$ cat config.mk
export PLATFORM = asap7
export DESIGN_NAME = button_bank
export DESIGN_NICKNAME = d
export VERILOG_FILES = /design/src/rtl/button_pkg.sv /design/src/rtl/button_chan.sv /design/src/rtl/button_bank.sv
export SDC_FILE = /design/constraint.sdc
export NUM_CORES = 1
export LEC_CHECK = 0
export ABC_AREA = 1
export BUFFER_PORTS_ARGS = -buffer_cell BUFx3_ASAP7_75t_R
export CORE_MARGIN = 0.75
export CORE_UTILIZATION = 25
export CORNER = BC
export DETAILED_ROUTE_END_ITERATION = 8
export PLACE_DENSITY = 0.41
export SLEW_MARGIN = 10
export SYNTH_ARGS = -nofsm -noshare
export SYNTH_HDL_FRONTEND = slang
export SYNTH_SLANG_ARGS = --single-unit
$ cat constraint.sdc
# times in ps, capacitances in fF
create_clock -name clk -period 574 [get_ports clk]
set_input_delay 57.4 -clock clk [delete_from_list [all_inputs] [get_ports clk]]
set_output_delay 57.4 -clock clk [all_outputs]
set_load 0.5 [all_outputs]
$ cat src/rtl/button_pkg.sv
// button_pkg: shared FSM state type and counter-width helper for the button bank.
package button_pkg;

    typedef enum logic {ST_STABLE, ST_SETTLE} state_e;

    function automatic int cw(input int n);
        return (n > 1) ? $clog2(n) : 1;
    endfunction

endpackage

$ cat src/rtl/button_chan.sv
// button_chan: one button channel, with synchroniser, debounce FSM, and hold/repeat counters.
// Auto-repeat is compiled in only when BUTTON_REPEAT_EN is defined.
module button_chan
    import button_pkg::*;
#(
    parameter int DEBOUNCE_CYC = 20,
    parameter int LONG_CYC     = 50_000_000,
    parameter int REPEAT_CYC   = 10_000_000
) (
    input  logic clk,
    input  logic rst_n,
    input  logic raw_i,
    output logic level_o,
    output logic press_o,
    output logic release_o,
    output logic long_hold_o,
    output logic press_d_o
);
    localparam int DW = cw(DEBOUNCE_CYC);
    localparam int HW = cw(LONG_CYC + 1);
    localparam logic [DW-1:0] D_LAST = DW'(DEBOUNCE_CYC - 1);
    localparam logic [HW-1:0] H_MAX  = HW'(LONG_CYC);
    localparam logic [HW-1:0] H_PRE  = HW'(LONG_CYC - 1);

    state_e          st_q, st_d;
    logic [1:0]      sync_q;
    logic [DW-1:0]   cnt_q, cnt_d;
    logic [HW-1:0]   hold_q, hold_d;
    logic            level_q, level_d, press_q, press_d, release_q, release_d, long_q, long_d;
    logic            s, accept, rep_fire;

    assign s      = sync_q[1];
    assign accept = (st_q == ST_SETTLE) && (s != level_q) && (cnt_q == D_LAST);

`ifdef BUTTON_REPEAT_EN
    localparam int RW = cw(REPEAT_CYC);
    localparam logic [RW-1:0] R_LAST = RW'(REPEAT_CYC - 1);
    logic [RW-1:0] rep_q, rep_d;
    logic          held;
    // Repeats only run once the hold counter has saturated, i.e. after long_hold.
    assign held     = level_q && (hold_q == H_MAX);
    assign rep_fire = held && (st_q == ST_STABLE) && (rep_q == R_LAST);
    assign rep_d    = (!held || rep_q == R_LAST) ? '0 : rep_q + 1'b1;
    always_ff @(posedge clk or negedge rst_n) begin
        if (!rst_n) rep_q <= '0;
        else        rep_q <= rep_d;
    end
`else
    assign rep_fire = 1'b0;
`endif

    always_ff @(posedge clk or negedge rst_n) begin
        if (!rst_n) begin
            st_q      <= ST_STABLE;
            sync_q    <= '0;
            cnt_q     <= '0;
            hold_q    <= '0;
            level_q   <= 1'b0;
            press_q   <= 1'b0;
            release_q <= 1'b0;
            long_q    <= 1'b0;
        end else begin
            st_q      <= st_d;
            sync_q    <= {sync_q[0], raw_i};
            cnt_q     <= cnt_d;
            hold_q    <= hold_d;
            level_q   <= level_d;
            press_q   <= press_d;
            release_q <= release_d;
            long_q    <= long_d;
        end
    end

    always_comb begin
        st_d = (st_q == ST_STABLE) ? ((s != level_q) ? ST_SETTLE : ST_STABLE)
                                   : ((s == level_q || accept) ? ST_STABLE : ST_SETTLE);
    end

    // A bounce back to the current level drops cnt to 0, restarting the window.
    always_comb begin
        cnt_d     = (st_q == ST_SETTLE && s != level_q && !accept) ? cnt_q + 1'b1 : '0;
        level_d   = accept ? s : level_q;
        press_d   = (accept && s) || rep_fire;
        release_d = accept && !s;
        hold_d    = !level_q ? '0 : (hold_q == H_MAX) ? hold_q : hold_q + 1'b1;
        long_d    = level_q && (hold_q == H_PRE);
    end

    assign level_o     = level_q;
    assign press_o     = press_q;
    assign release_o   = release_q;
    assign long_hold_o = long_q;
    assign press_d_o   = press_d;

endmodule

$ cat src/rtl/button_bank.sv
// button_bank: N_BTN debounced push-button channels, with optional active-low inputs and a combined press pulse.
// Define BUTTON_REPEAT_EN to enable auto-repeat after long_hold.
module button_bank
    import button_pkg::*;
#(
    parameter int N_BTN          = 5,
    parameter int DEBOUNCE_CYC   = 20,
    parameter int LONG_CYC       = 50_000_000,
    parameter int REPEAT_CYC     = 10_000_000,
    parameter int BTN_ACTIVE_LOW = 0
) (
    input  logic             clk,
    input  logic             rst_n,
    input  logic [N_BTN-1:0] bt_i,
    output logic [N_BTN-1:0] level_o,
    output logic [N_BTN-1:0] press_o,
    output logic [N_BTN-1:0] release_o,
    output logic [N_BTN-1:0] long_hold_o,
    output logic             any_press_o
);
    logic [N_BTN-1:0] raw, press_d;
    logic             any_q;

    assign raw = (BTN_ACTIVE_LOW != 0) ? ~bt_i : bt_i;

    for (genvar i = 0; i < N_BTN; i++) begin : g_chan
        button_chan #(
            .DEBOUNCE_CYC(DEBOUNCE_CYC),
            .LONG_CYC    (LONG_CYC),
            .REPEAT_CYC  (REPEAT_CYC)
        ) u_chan (
            .clk        (clk),
            .rst_n      (rst_n),
            .raw_i      (raw[i]),
            .level_o    (level_o[i]),
            .press_o    (press_o[i]),
            .release_o  (release_o[i]),
            .long_hold_o(long_hold_o[i]),
            .press_d_o  (press_d[i])
        );
    end

    // Registered from the channels' next-state press so it lines up with press_o.
    always_ff @(posedge clk or negedge rst_n) begin
        if (!rst_n) any_q <= 1'b0;
        else        any_q <= |press_d;
    end

    assign any_press_o = any_q;

endmodule
# Yosys cells after proc, flatten, opt, wreduce, memory -nomap -nowiden

Index checks and enable logic that the tools add are counted.

Logic and storage cells: 157
Register bits: 191

Muxes and demuxes: 30
Add/subtract/negate cells: 10
Reduce and logical (&&, ||, !) cells: 46
Eq/ne operators: 30

Operators by type and width:

| cell                                                            | number |
|---|---|
| 26-bit equality test, second input constant                     | 10 |
| 26-bit 2-to-1 mux                                               | 10 |
| 26-bit by 1-bit adder with 26-bit output, second input constant | 5 |
| 1-bit logical AND                                               | 30 |
| 5-bit by 1-bit adder with 5-bit output, second input constant   | 5 |
| 5-bit equality test, second input constant                      | 5 |
| 5-bit 2-to-1 mux                                                | 5 |
| 1-bit 2-to-1 mux                                                | 15 |
| 1-bit zero test                                                 | 10 |
| 2-bit inequality test, second input constant                    | 5 |
| 1-bit equality test                                             | 5 |
| 1-bit logical OR                                                | 5 |
| 1-bit inequality test                                           | 5 |
| 5-bit OR reduction                                              | 1 |

# Longest topological paths before layout

Gate-level depths: netlist (run 1).

Depth after elaboration: 6
Depth in mapped cells: 9

# Cells and area by module

From an unflattened synthesis (run 1), not the netlist that was laid out.

Cells, all modules: 1162
Area total of the unflattened synthesis: 162.450 um2

By module, submodules not included:

| module      | area an instance (um2) | instances | seq. area each (um2) | cells each |
|---|---|---|---|---|
| button_chan | 32.309                 | 5         | 14.405               | 231 |
| button_bank | 0.904                  | 1         | 0.379                | 7 |

# Least setup slack after synthesis (run 1)

No wires, ideal clock.

Path type: flip-flop to flip-flop
Start point: register g_chan[4].u_chan.hold_q[3]
End point: register g_chan[4].u_chan.hold_q[23]
Arrival: 172.8 ps
Period minus slack after synthesis: 187.8 ps
Cell stages (with the launch flop): 8
Setup time: 15.0 ps
Setup slack: 386.2 ps
Path through: DFFASRHQNx1 -> NOR2x1 -> NAND2x2 -> NOR2x2 -> NAND2x2 -> NOR2x2 -> AND2x4 -> NOR2x2

Longest elaborated chain between the ends: 3
Elaborated cells on any way between the ends: 5

RTL lines:

| what                                     | line              | RTL |
|---|---|---|
| from (decl)                              | button_chan.sv:28 | `logic [HW-1:0] hold_q, hold_d;` |
| from (signal assigned)                   | button_chan.sv:66 | `hold_q <= hold_d;` |
| 26-bit by 1-bit adder with 26-bit output | button_chan.sv:85 | `hold_d = !level_q ? '0 : (hold_q == H_MAX) ? hold_q : hold_q + 1'b1;` |
| 26-bit 2-to-1 mux (2 in series)          | button_chan.sv:85 |  |

Several ways; a longest one is shown, not always the timed one. The select of a mux whose other input is x is not followed.
A chain may end at the register's enable or synchronous reset.

# Worst setup path in the final report (run 1)

Start point: register g_chan[3].u_chan.level_q
End point: output port level_o[3]

RTL lines:

| what                   | line              | RTL |
|---|---|---|
| from (decl)            | button_chan.sv:29 | `logic level_q, level_d, press_q, press_d, release_q, release_d, long_q, long_d;` |
| from (signal assigned) | button_chan.sv:67 | `level_q <= level_d;` |
| to (decl)              | button_bank.sv:15 | `output logic [N_BTN-1:0] level_o,` |

No word-level cell between the ends.

==> impl_metrics.ini, run 1 <==
[grt]
grt_util_m2 = 0.130
grt_pass1_wl_um = 4840
m3_usage = 0.0957
grtUsagem4 = 0.0111
grt_pass1_vias = 9374
gr-usage-all-layers = 0.0520
grt_max_degree = 116
overflow = 0
grt_busiest_layer = M2

[critical_path]
worstSetupPathType = reg2out
critPathCaptureType = primary output
required_ps = 517
r2r-end = g_chan[0].u_chan.hold_q[0]
cp.arrival_ps = 252
critPathLaunch = g_chan[3].u_chan.level_o
worst-r2r-setup-slack_ps = 340
timing.rr.start = g_chan[0].u_chan.level_o
endpoint = level_o[3]
startpoint_type = register
ff2ff_path_depth = 4
cp_max_fo = 25

[floorplan]
die_x_um = 26.9
die_y_um = 26.9
initial_core_util = 0.253
core_sq_um = 636
row_count = 93
ios = 28
fp.dieArea_sq_um = 723

[sta]
slew_viol_final = 0
relSlewSlack = 0.416
post-route-period-util = 0.538
hold_ws_ps = 2.56
hold_viol = 0
rsz0062_at_grt = false
fin_ws_ps = 265
setup_viol = 0
tns_ps = 0
tightest_slew_ps = 187
max_freq_mhz = 3240
fin_crit_ps = 309
fin_worst_skew_ps = 6.34

[power]
p_leak_uw = 0.0811
max-vdd-ir-drop_v = 0.00280
power.density_mw_per_mm2 = 4700

[routing]
drtIter0Drc = 187
drt_pass1_iterations = 3
drc_errors = 0
drt_wl_total_um = 2940
antenna_left = 0
vias = 9914
vias_per_cell = 6.06
wire_per_inst_um = 1.80

[status]
status = completed

[placed_design]
place_congestion = 0.533
post-place-ws_ps = 328
hpwlAfterDp_um = 2080
place_area_sq_um = 176
io_buffer_count = 27

[logic_synthesis]
yosys.area_share.simple = 0.362
ys_seq_area_frac = 0.449
yosys_warnings = 1
synth_comb_area_leader = simple AND/OR/NAND/NOR gates
syn-cell-area_sq_um = 161
synth.distinct_cells = 32
synth_adder_area_share = 0
synth_compound_area_frac = 0.109
synthCells = 1183
synth-xor-area-share = 0.0139
avgSynthCellArea_sq_um = 0.136
ys_seq_elements = 191

[final_layout]
syn_to_final_growth_pct = 14.6
layout_commonest_cell = NOR2x1
nNetsFinal = 1397
final_cell_mix = 192 x NOR2x1, 191 x DFFASRHQNx1, 191 x TIEHIx1, 179 x NAND2x1, 160 x INVx1
fin_area_sq_um = 185
drive_gt1_frac = 0.153
diodes = 0

[flow_run]
drv_cap = 0

[min_path]
hold_class = in2async

[clock_network]
post_cts_resized = 0
clk_pin_slew_worst_paths_ps = 11
cts_tree = built
insertion_delay_ps = 63
cts_setup_buffers = 0
cts.htree.levels = 4
clockRootBuffer = BUFx8
cts_buffers = 17
cts_sinks = 191
clock_path_buffers = 2
==> metal layers <==
layer / vias to the layer above / wire length [um] / share of wire
M1: 3923 / - / -
M2: 5732 / 1400 / 0.47
M3: 215 / 1380 / 0.47
M4: 44 / 102 / 0.035
M5: 0 / 69 / 0.023
M6: 0 / 0 / 0
M7: - / 0 / 0
==> state kept, by name (all words and copies together), names as in the netlist <==
register	flops
g_chan.u_chan.st_q	5
any_press_o	1
g_chan.u_chan.press_o	5
g_chan.u_chan.long_hold_o	5
g_chan.u_chan.hold_q	130
g_chan.u_chan.cnt_q	25
g_chan.u_chan.level_o	5
g_chan.u_chan.sync_q	10
g_chan.u_chan.release_o	5
==> synth_stat cells, drive strengths merged <==
cell type / count / area share
AND2: 47 / 0.026
AND3: 87 / 0.047
AND4: 29 / 0.018
AO21: 12 / 0.0065
AO31: 1 / 0.0014
AOI21: 51 / 0.037
AOI211: 1 / 0.0011
BUF: 40 / 0.019
DFFASRHQN: 191 / 0.45
INV: 168 / 0.047
NAND2: 194 / 0.11
NAND3: 21 / 0.021
NOR2: 209 / 0.12
NOR3: 8 / 0.0080
OA21: 33 / 0.021
OA211: 1 / 0.00072
OAI21: 57 / 0.041
OR2: 9 / 0.0049
OR3: 2 / 0.0011
OR4: 7 / 0.0044
TIEHI: 1 / 0.00027
XNOR2: 4 / 0.0040
XOR2: 10 / 0.010
==> how the worst min path moves through the flow <==
stage,slack (ps),cells past startpoint,to,from
finish,3,1,g_chan[3].u_chan.hold_q[22],rst_n
global route,0.8,1,g_chan[3].u_chan.hold_q[22],rst_n
CTS,1,2,g_chan[2].u_chan.sync_q[0],bt_i[2]
detailed placement,31,1,g_chan[3].u_chan.sync_q[1],g_chan[3].u_chan.sync_q[0]
global placement,31,1,g_chan[3].u_chan.sync_q[1],g_chan[3].u_chan.sync_q[0]
floorplan,31,1,g_chan[0].u_chan.sync_q[1],g_chan[0].u_chan.sync_q[0]
==> repair_timing <==
item | 4_1_cts | 5_1_grt
hold buffers | 7 | 1
hold endpoints to repair | 5 | 1
setup endpoints to repair | 0 | 0
==> power breakdown <==
| group | leakage, uW | switching, uW | internal [uW] | total [uW] |
|---|---|---|---|---|
| sequential | 0.0193 | 2.64 | 286 | 288 |
| clock | 0.00693 | 237 | 308 | 545 |
| combinational | 0.0548 | 27.6 | 6.47 | 34.1 |
| total | 0.0811 | 267 | 600 | 867 |
==> stage by stage <==
step / power [uW] / instances / util
4_1_cts: 884 / 1635 / 0.290
6_report: 867 / 1636 / 0.290
2_1_floorplan: 314 / 1373 / -
3_3_place_gp: 328 / 1596 / 0.276
3_5_place_dp: 328 / 1596 / 0.276
5_1_grt: 903 / 1636 / 0.290
==> worst max-delay path: stages, from the launching register on <==
cell and delay, ps:
DFFASRHQNx1 63, INVx1 88, BUFx3 30
==> cell families (layout without fill, tap and decap cells) <==
kind of cell / after synthesis / count (layout)
AOI/OAI and AO/OA: 156 / 156
DFF: 191 / 191
other: 1 / 191
and+or+nand+nor: 613 / 613
xor gates and xnor gates: 14 / 14
buffers and inverters: 208 / 238
==> cell type report <==
cell class,instances,area [sq um]
Fill cell,3061,451
Tap cell,233,6.79
Multi-Input combinational cell,783,78.0
Timing Repair Buffer,38,3.28
Tie cell,191,8.35
Inverter,168,7.54
Sequential cell,191,72.4
Clock inverter,13,2.42
Clock buffer,19,5.77
(Power assumes the default switching activity.)
==> run 2, diff against run 1 <==
--- a/config.mk
+++ b/config.mk
@@ -5,7 +5,7 @@
 export SDC_FILE = /design/constraint.sdc
 export NUM_CORES = 1
 export LEC_CHECK = 0
-export ABC_AREA = 1
+export ABC_AREA = 0
 export BUFFER_PORTS_ARGS = -buffer_cell BUFx3_ASAP7_75t_R
 export CORE_MARGIN = 0.75
 export CORE_UTILIZATION = 25
==> constraint.sdc (replaced) <==
# times in ps, capacitances in fF
create_clock -name clk -period 310 [get_ports clk]
set_input_delay 31 -clock clk [delete_from_list [all_inputs] [get_ports clk]]
set_output_delay 31 -clock clk [all_outputs]
set_load 0.5 [all_outputs]
==> run 2 against run 1 <==
Worst hold slack improved by 3.3 ps; count of clock-buffer cells in the layout fell by 2; area after synthesis fell by 17%; design area fell by 15%; global-route usage fell by 0.34 points; critical path depth rose by 3; via count fell by 17%; synthesized cell count fell by 29%; register-to-register slack got worse by 310 ps; die area fell by 16%; clock power rose by 80%; largest cell class is now registers; largest power group unchanged; highest routed layer unchanged.
==> impl_metrics.ini, run 2 <==
[status]
status = completed

[final_layout]
largest-register = g_chan.u_chan.hold_q
largest_register_ffs = 130
reg_top3 = g_chan.u_chan.hold_q (130), g_chan.u_chan.cnt_q (25), g_chan.u_chan.sync_q (10)
drive_gt1_frac = 0.213
nNetsFinal = 1074
syn_to_final_growth_pct = 17.2
post-route-util = 0.296
final_cell_mix = 191 x DFFASRHQNx1, 191 x TIEHIx1, 91 x AND3x1, 72 x INVx1, 61 x NAND2x1
diodes = 0
fin_cells = 1250

[power]
power.density_mw_per_mm2 = 10100
p_leak_uw = 0.0680
max-vdd-ir-drop_v = 0.00368
total_power_uw = 1590

[routing]
drt_wl_total_um = 2300
drtIter0Drc = 186
vias_per_cell = 6.55
drt-m2-wl_um = 1070
drt_pass1_iterations = 4
wl_m3_um = 1080
wire_per_inst_um = 1.84
antenna_left = 0
vias = 8186
wl_m4_um = 88
drc_errors = 0

[logic_synthesis]
yosys_warnings = 1
netlist_top_cells_area = DFFASRHQNx1 54%, AND3x1 5.9%, NAND2x1 4.0%, OAI21x1 3.7%, OR3x1 3.5%
yosys-top-cells-count = 191 x DFFASRHQNx1, 91 x AND3x1, 72 x INVx1
synth.distinct_cells = 32
synth_top_area_cell = DFFASRHQNx1
async_flop_share = 1.00
synth.top_cell.area_share = 0.541
synthCells = 841
ys_seq_area_frac = 0.541
yosysMostFrequentCell = DFFASRHQNx1
ys_seq_elements = 191
avgSynthCellArea_sq_um = 0.159
syn-cell-area_sq_um = 134
ys.flop_type = DFFASRHQNx1

[sta]
fin_crit_ps = 275
fin_worst_skew_ps = 6.09
max_freq_mhz = 3630
setup_viol = 0
hold_viol = 0
post-route-period-util = 0.888
slew_viol_final = 0
fin_ws_ps = 34.6
rsz0062_at_grt = false
tns_ps = 0
tightest_slew_ps = 156
relSlewSlack = 0.514

[critical_path]
worst-r2r-setup-slack_ps = 35
cp.arrival_ps = 320
cp_max_fo = 15
crit_buf_inv = 0
required_ps = 355
worstSetupPathType = reg2reg
critPathMostFrequentCell = OR4x1
crit_family = simple AND/OR/NAND/NOR gates
r2r-end = g_chan[0].u_chan.hold_q[24]
path_depth = 5
ff2ff_path_depth = 5
critPathCaptureType = register
crit_chain = OR4x1, OR5x1, OR4x1, OR3x1, AOI21x1
cp_slowest_cell = OR5x1
cp_slowest_stage_delay_ps = 68
startpoint_type = register
timing.rr.start = g_chan[0].u_chan.hold_q[0]

[clock_network]
cts_setup_buffers = 0
clockRootBuffer = BUFx8
clk_pin_slew_worst_paths_ps = 12
insertion_delay_ps = 64
clock_path_buffers = 2
cts.htree.levels = 4
cts_buffers = 17
cts_tree = built
cts_sinks = 191

[grt]
grt_pass1_wl_um = 3810
gr-usage-all-layers = 0.0485
overflow = 0
grt_pass1_vias = 7619
grt_max_degree = 47

[floorplan]
die_y_um = 24.6
ios = 28
core_sq_um = 530
die_x_um = 24.6
initial_core_util = 0.252
fp.dieArea_sq_um = 607
row_count = 85

[placed_design]
place_congestion = 0.510
hpwlAfterDp_um = 1540
post-place-ws_ps = 40.3
io_buffer_count = 27
place_inst = 1195

[min_path]
hold_class = in2async

[flow_run]
drv_cap = 0
[run 2: cell types whose count changed after synthesis, sizes merged, moves of 14 or more]
cell,change
NOR2,-180
NAND2,-133
INV,-96
OR3,+58
AOI21,-29
OR4,+28
NAND3,-21
OR5,+19
OA21,-18
XNOR2,+17
OR2,+15
OAI21,-14
[run 2: kinds of logic after synthesis]
group	count (synthesis)	share of synthesized area
other	1	0.000327
AO/OA/AOI/OAI	97	0.0855
AND/OR/NAND/NOR	397	0.276
flip-flops	191	0.541
XOR/XNOR	42	0.0503
buffers and inverters	113	0.0469
[run 2: repair_timing]
action / 4_1_cts / 5_1_grt
gates resized for setup: 0 / 0
hold endpoints to repair: 51 / 0
hold buffers: 23 / 0
[run 2: worst register-to-register path, stage delays in order (launching register included)]
cell and delay [ps]:
DFFASRHQNx1 55, OR4x1 44, OR5x1 69, OR4x1 52, OR3x1 28, AOI21x1 10
[run 2: layer usage]
| metal | global-route usage | vias to the layer above | part of all wire |
|---|---|---|---|
| M7 | 0 | - | 0 |
| M6 | 0 | 0 | 0 |
| M5 | 0.0167 | 0 | 0.022 |
| M4 | 0.0172 | 45 | 0.038 |
| M3 | 0.0881 | 142 | 0.47 |
| M2 | 0.117 | 4850 | 0.47 |
| M1 | - | 3149 | - |
[run 2: per-stage QoR]
stage          hold slack, ps  area, sq um
5_1_grt                  4.14          157
4_1_cts                  4.45          157
3_5_place_dp             31.2          147
6_report                 5.88          157
3_3_place_gp             31.3          147
2_1_floorplan            14.1          142
[run 2: how the worst max path moves through the flow]
stage                          startpoint  slack, ps                     endpoint
3_5_place_dp   g_chan[0].u_chan.hold_q[0]         40  g_chan[0].u_chan.hold_q[24]
3_3_place_gp   g_chan[0].u_chan.hold_q[0]         42  g_chan[0].u_chan.hold_q[24]
2_1_floorplan  g_chan[3].u_chan.hold_q[0]         69  g_chan[3].u_chan.hold_q[23]
6_report       g_chan[0].u_chan.hold_q[0]         35  g_chan[0].u_chan.hold_q[24]
4_1_cts        g_chan[0].u_chan.hold_q[0]         35  g_chan[0].u_chan.hold_q[24]
5_1_grt        g_chan[0].u_chan.hold_q[0]         29  g_chan[0].u_chan.hold_q[24]
[run 2: cell type report]
type                    count  area, sq um
fillers                  2433          374
well taps                 170         4.96
multi-input cells         536         55.1
flip-flops and latches    191         72.4
repair buffers             58         4.93
tie cells                 191         8.35
clock inverters            15         2.65
inverters                  72         3.15
clock buffers              17         5.31
[run 2: report_power, final]
group          switching, uW  internal, uW
Sequential              6.65           529
Combinational           49.3          17.5
Clock                    447           536
==> run 3, diff against run 2 <==
--- a/config.mk
+++ b/config.mk
@@ -11,6 +11,7 @@
 export CORE_UTILIZATION = 25
 export CORNER = BC
 export DETAILED_ROUTE_END_ITERATION = 8
+export GPL_TIMING_DRIVEN = 0
 export PLACE_DENSITY = 0.41
 export SLEW_MARGIN = 10
 export SYNTH_ARGS = -nofsm -noshare
==> run 3 against run 2 <==
Worst hold slack better by 0.74 ps; power up 5.4%; first-iteration DRC count increased by 15%; fmax grew 5.8%; register-to-register slack better by 15 ps; global-route usage increased by 0.25 points; routed wire length up 4.9%.
==> impl_metrics.ini, run 3 (synthesis gave the netlist of run 2 again) <==
[grt]
grt_pass1_wl_um = 3930
overflow = 0
gr-usage-all-layers = 0.0510
grt_max_degree = 76
grt_pass1_vias = 7739

[sta]
max_freq_mhz = 3840
tns_ps = 0
fin_crit_ps = 260
rsz0062_at_grt = false
fin_worst_skew_ps = 6.42
post-route-period-util = 0.839
slew_viol_final = 0
hold_viol = 0
tightest_slew_ps = 143
setup_viol = 0
relSlewSlack = 0.553

[clock_network]
cts_sinks = 191
clock_path_buffers = 2
clk_pin_slew_worst_paths_ps = 12
cts_tree = built
cts.htree.levels = 4
cts_setup_buffers = 0
cts_buffers = 17
insertion_delay_ps = 64
clockRootBuffer = BUFx8

[power]
total_power_uw = 1670
p_leak_uw = 0.0723
power.density_mw_per_mm2 = 10500
max-vdd-ir-drop_v = 0.00451

[floorplan]
die_x_um = 24.6
die_y_um = 24.6
fp.dieArea_sq_um = 607
ios = 28
core_sq_um = 530
initial_core_util = 0.252
row_count = 85

[flow_run]
drv_cap = 0

[routing]
drt_wl_total_um = 2410
drt_pass1_iterations = 4
antenna_left = 0
drtIter0Drc = 214
drc_errors = 0
vias_per_cell = 6.48
wire_per_inst_um = 1.87
vias = 8332

[final_layout]
post-route-util = 0.301
reg_top3 = g_chan.u_chan.hold_q (130), g_chan.u_chan.cnt_q (25), g_chan.u_chan.sync_q (10)
fin_cells = 1286
syn_to_final_growth_pct = 19.3
drive_gt1_frac = 0.238
largest-register = g_chan.u_chan.hold_q
fin_area_sq_um = 160
largest_register_ffs = 130
nNetsFinal = 1110
final_cell_mix = 191 x DFFASRHQNx1, 191 x TIEHIx1, 91 x AND3x1, 72 x INVx1
diodes = 0
fill_cells = 2415

[placed_design]
hpwlAfterDp_um = 1590
place_inst = 1230
place_area_sq_um = 150
place_congestion = 0.523
io_buffer_count = 27

[critical_path]
startpoint_type = register
cp_slowest_stage_delay_ps = 56
cp_slowest_cell = DFFASRHQNx1
cp.arrival_ps = 306
crit_chain = OR4x1, OR5x1, BUFx3, OR4x1, NAND2x1, OA211x2
cp_max_fo = 10
critPathCaptureType = register
critPathMostFrequentCell = OR4x1
worstSetupPathType = reg2reg
required_ps = 356

[min_path]
hold_class = in2async

[status]
status = completed
-- run 3: changes by cell type in the layout (fill, tap and decap cells not counted), moves of 2 or more --
cell          before  now
BUFx16f           16   18
BUFx12             0    6
BUFx2             23   61
INVx5              9    1
BUFx6f             3    1
CKINVDCx6p67       2    0
CKINVDCx8          2    0
BUFx8              1    4
INVx4              0    2
-- run 3: per-layer routing --
layer | GRT usage | vias to the layer above | routed length (um)
M7 | 0 | - | 0
M6 | 0 | 0 | 0
M5 | 0.0179 | 0 | 53
M4 | 0.0180 | 35 | 104
M3 | 0.0923 | 186 | 1130
M2 | 0.123 | 4890 | 1120
M1 | - | 3221 | -
-- run 3: stage by stage --
| step | hold slack [ps] | worst slack [ps] |
|---|---|---|
| after floorplan | 14.1 | 68.9 |
| after global placement | 31.3 | 56.1 |
| after detailed placement | 31.3 | 57.2 |
| after CTS | 4.75 | 50.0 |
| after global routing | 4.73 | 40.2 |
| final | 6.62 | 49.8 |
-- run 3: path summary, 6_finish.rpt --
path	startpoint	endpoint	slack [ps]	cells after the start
max in group asynchronous	rst_n	g_chan[2].u_chan.level_o	185	6
hold / removal	rst_n	g_chan[1].u_chan.hold_q[21]	7	4
setup reg to reg	g_chan[0].u_chan.hold_q[0]	g_chan[0].u_chan.hold_q[13]	50	6
hold reg to reg	g_chan[3].u_chan.sync_q[0]	g_chan[3].u_chan.sync_q[1]	31	1
setup / recovery	g_chan[0].u_chan.hold_q[0]	g_chan[0].u_chan.hold_q[13]	50	6
min in group clk	bt_i[4]	g_chan[4].u_chan.sync_q[0]	13	5
-- run 3: final cells by class --
cell class / count / area [sq um] / area share
Buffer: 41 / 3.12 / 0.0196
Clock buffer: 27 / 7.30 / 0.0458
Clock inverter: 5 / 0.423 / 0.00265
Inverter: 72 / 3.15 / 0.0197
Multi-Input combinational cell: 536 / 55.1 / 0.345
Sequential cell: 191 / 72.4 / 0.454
Tap cell: 170 / 4.96 / 0.0311
Tie cell: 191 / 8.35 / 0.0523
Timing Repair Buffer: 53 / 4.78 / 0.0300
-- run 3: worst max-delay path: cells and delay by family (launching register included) --
family,cells,cell delay [ps]
flip-flops,1,56
AND/OR/NAND/NOR,4,136
buffers and inverters,1,27
AO/OA/AOI/OAI,1,20
-- run 3: timing repair --
action,4_1_cts,5_1_grt
resized for setup,0,0
endpoints found under the hold margin,57,0
hold buffers,24,0
-- run 3: power by group --
| part | internal [uW] | total [uW] | switching (uW) | leakage, uW |
|---|---|---|---|---|
| clock | 679 | 1070 | 388 | 0.00755 |
| sequential | 529 | 536 | 6.46 | 0.0193 |
| combinational | 18.6 | 68.0 | 49.4 | 0.0454 |
| total | 1230 | 1670 | 444 | 0.0723 |
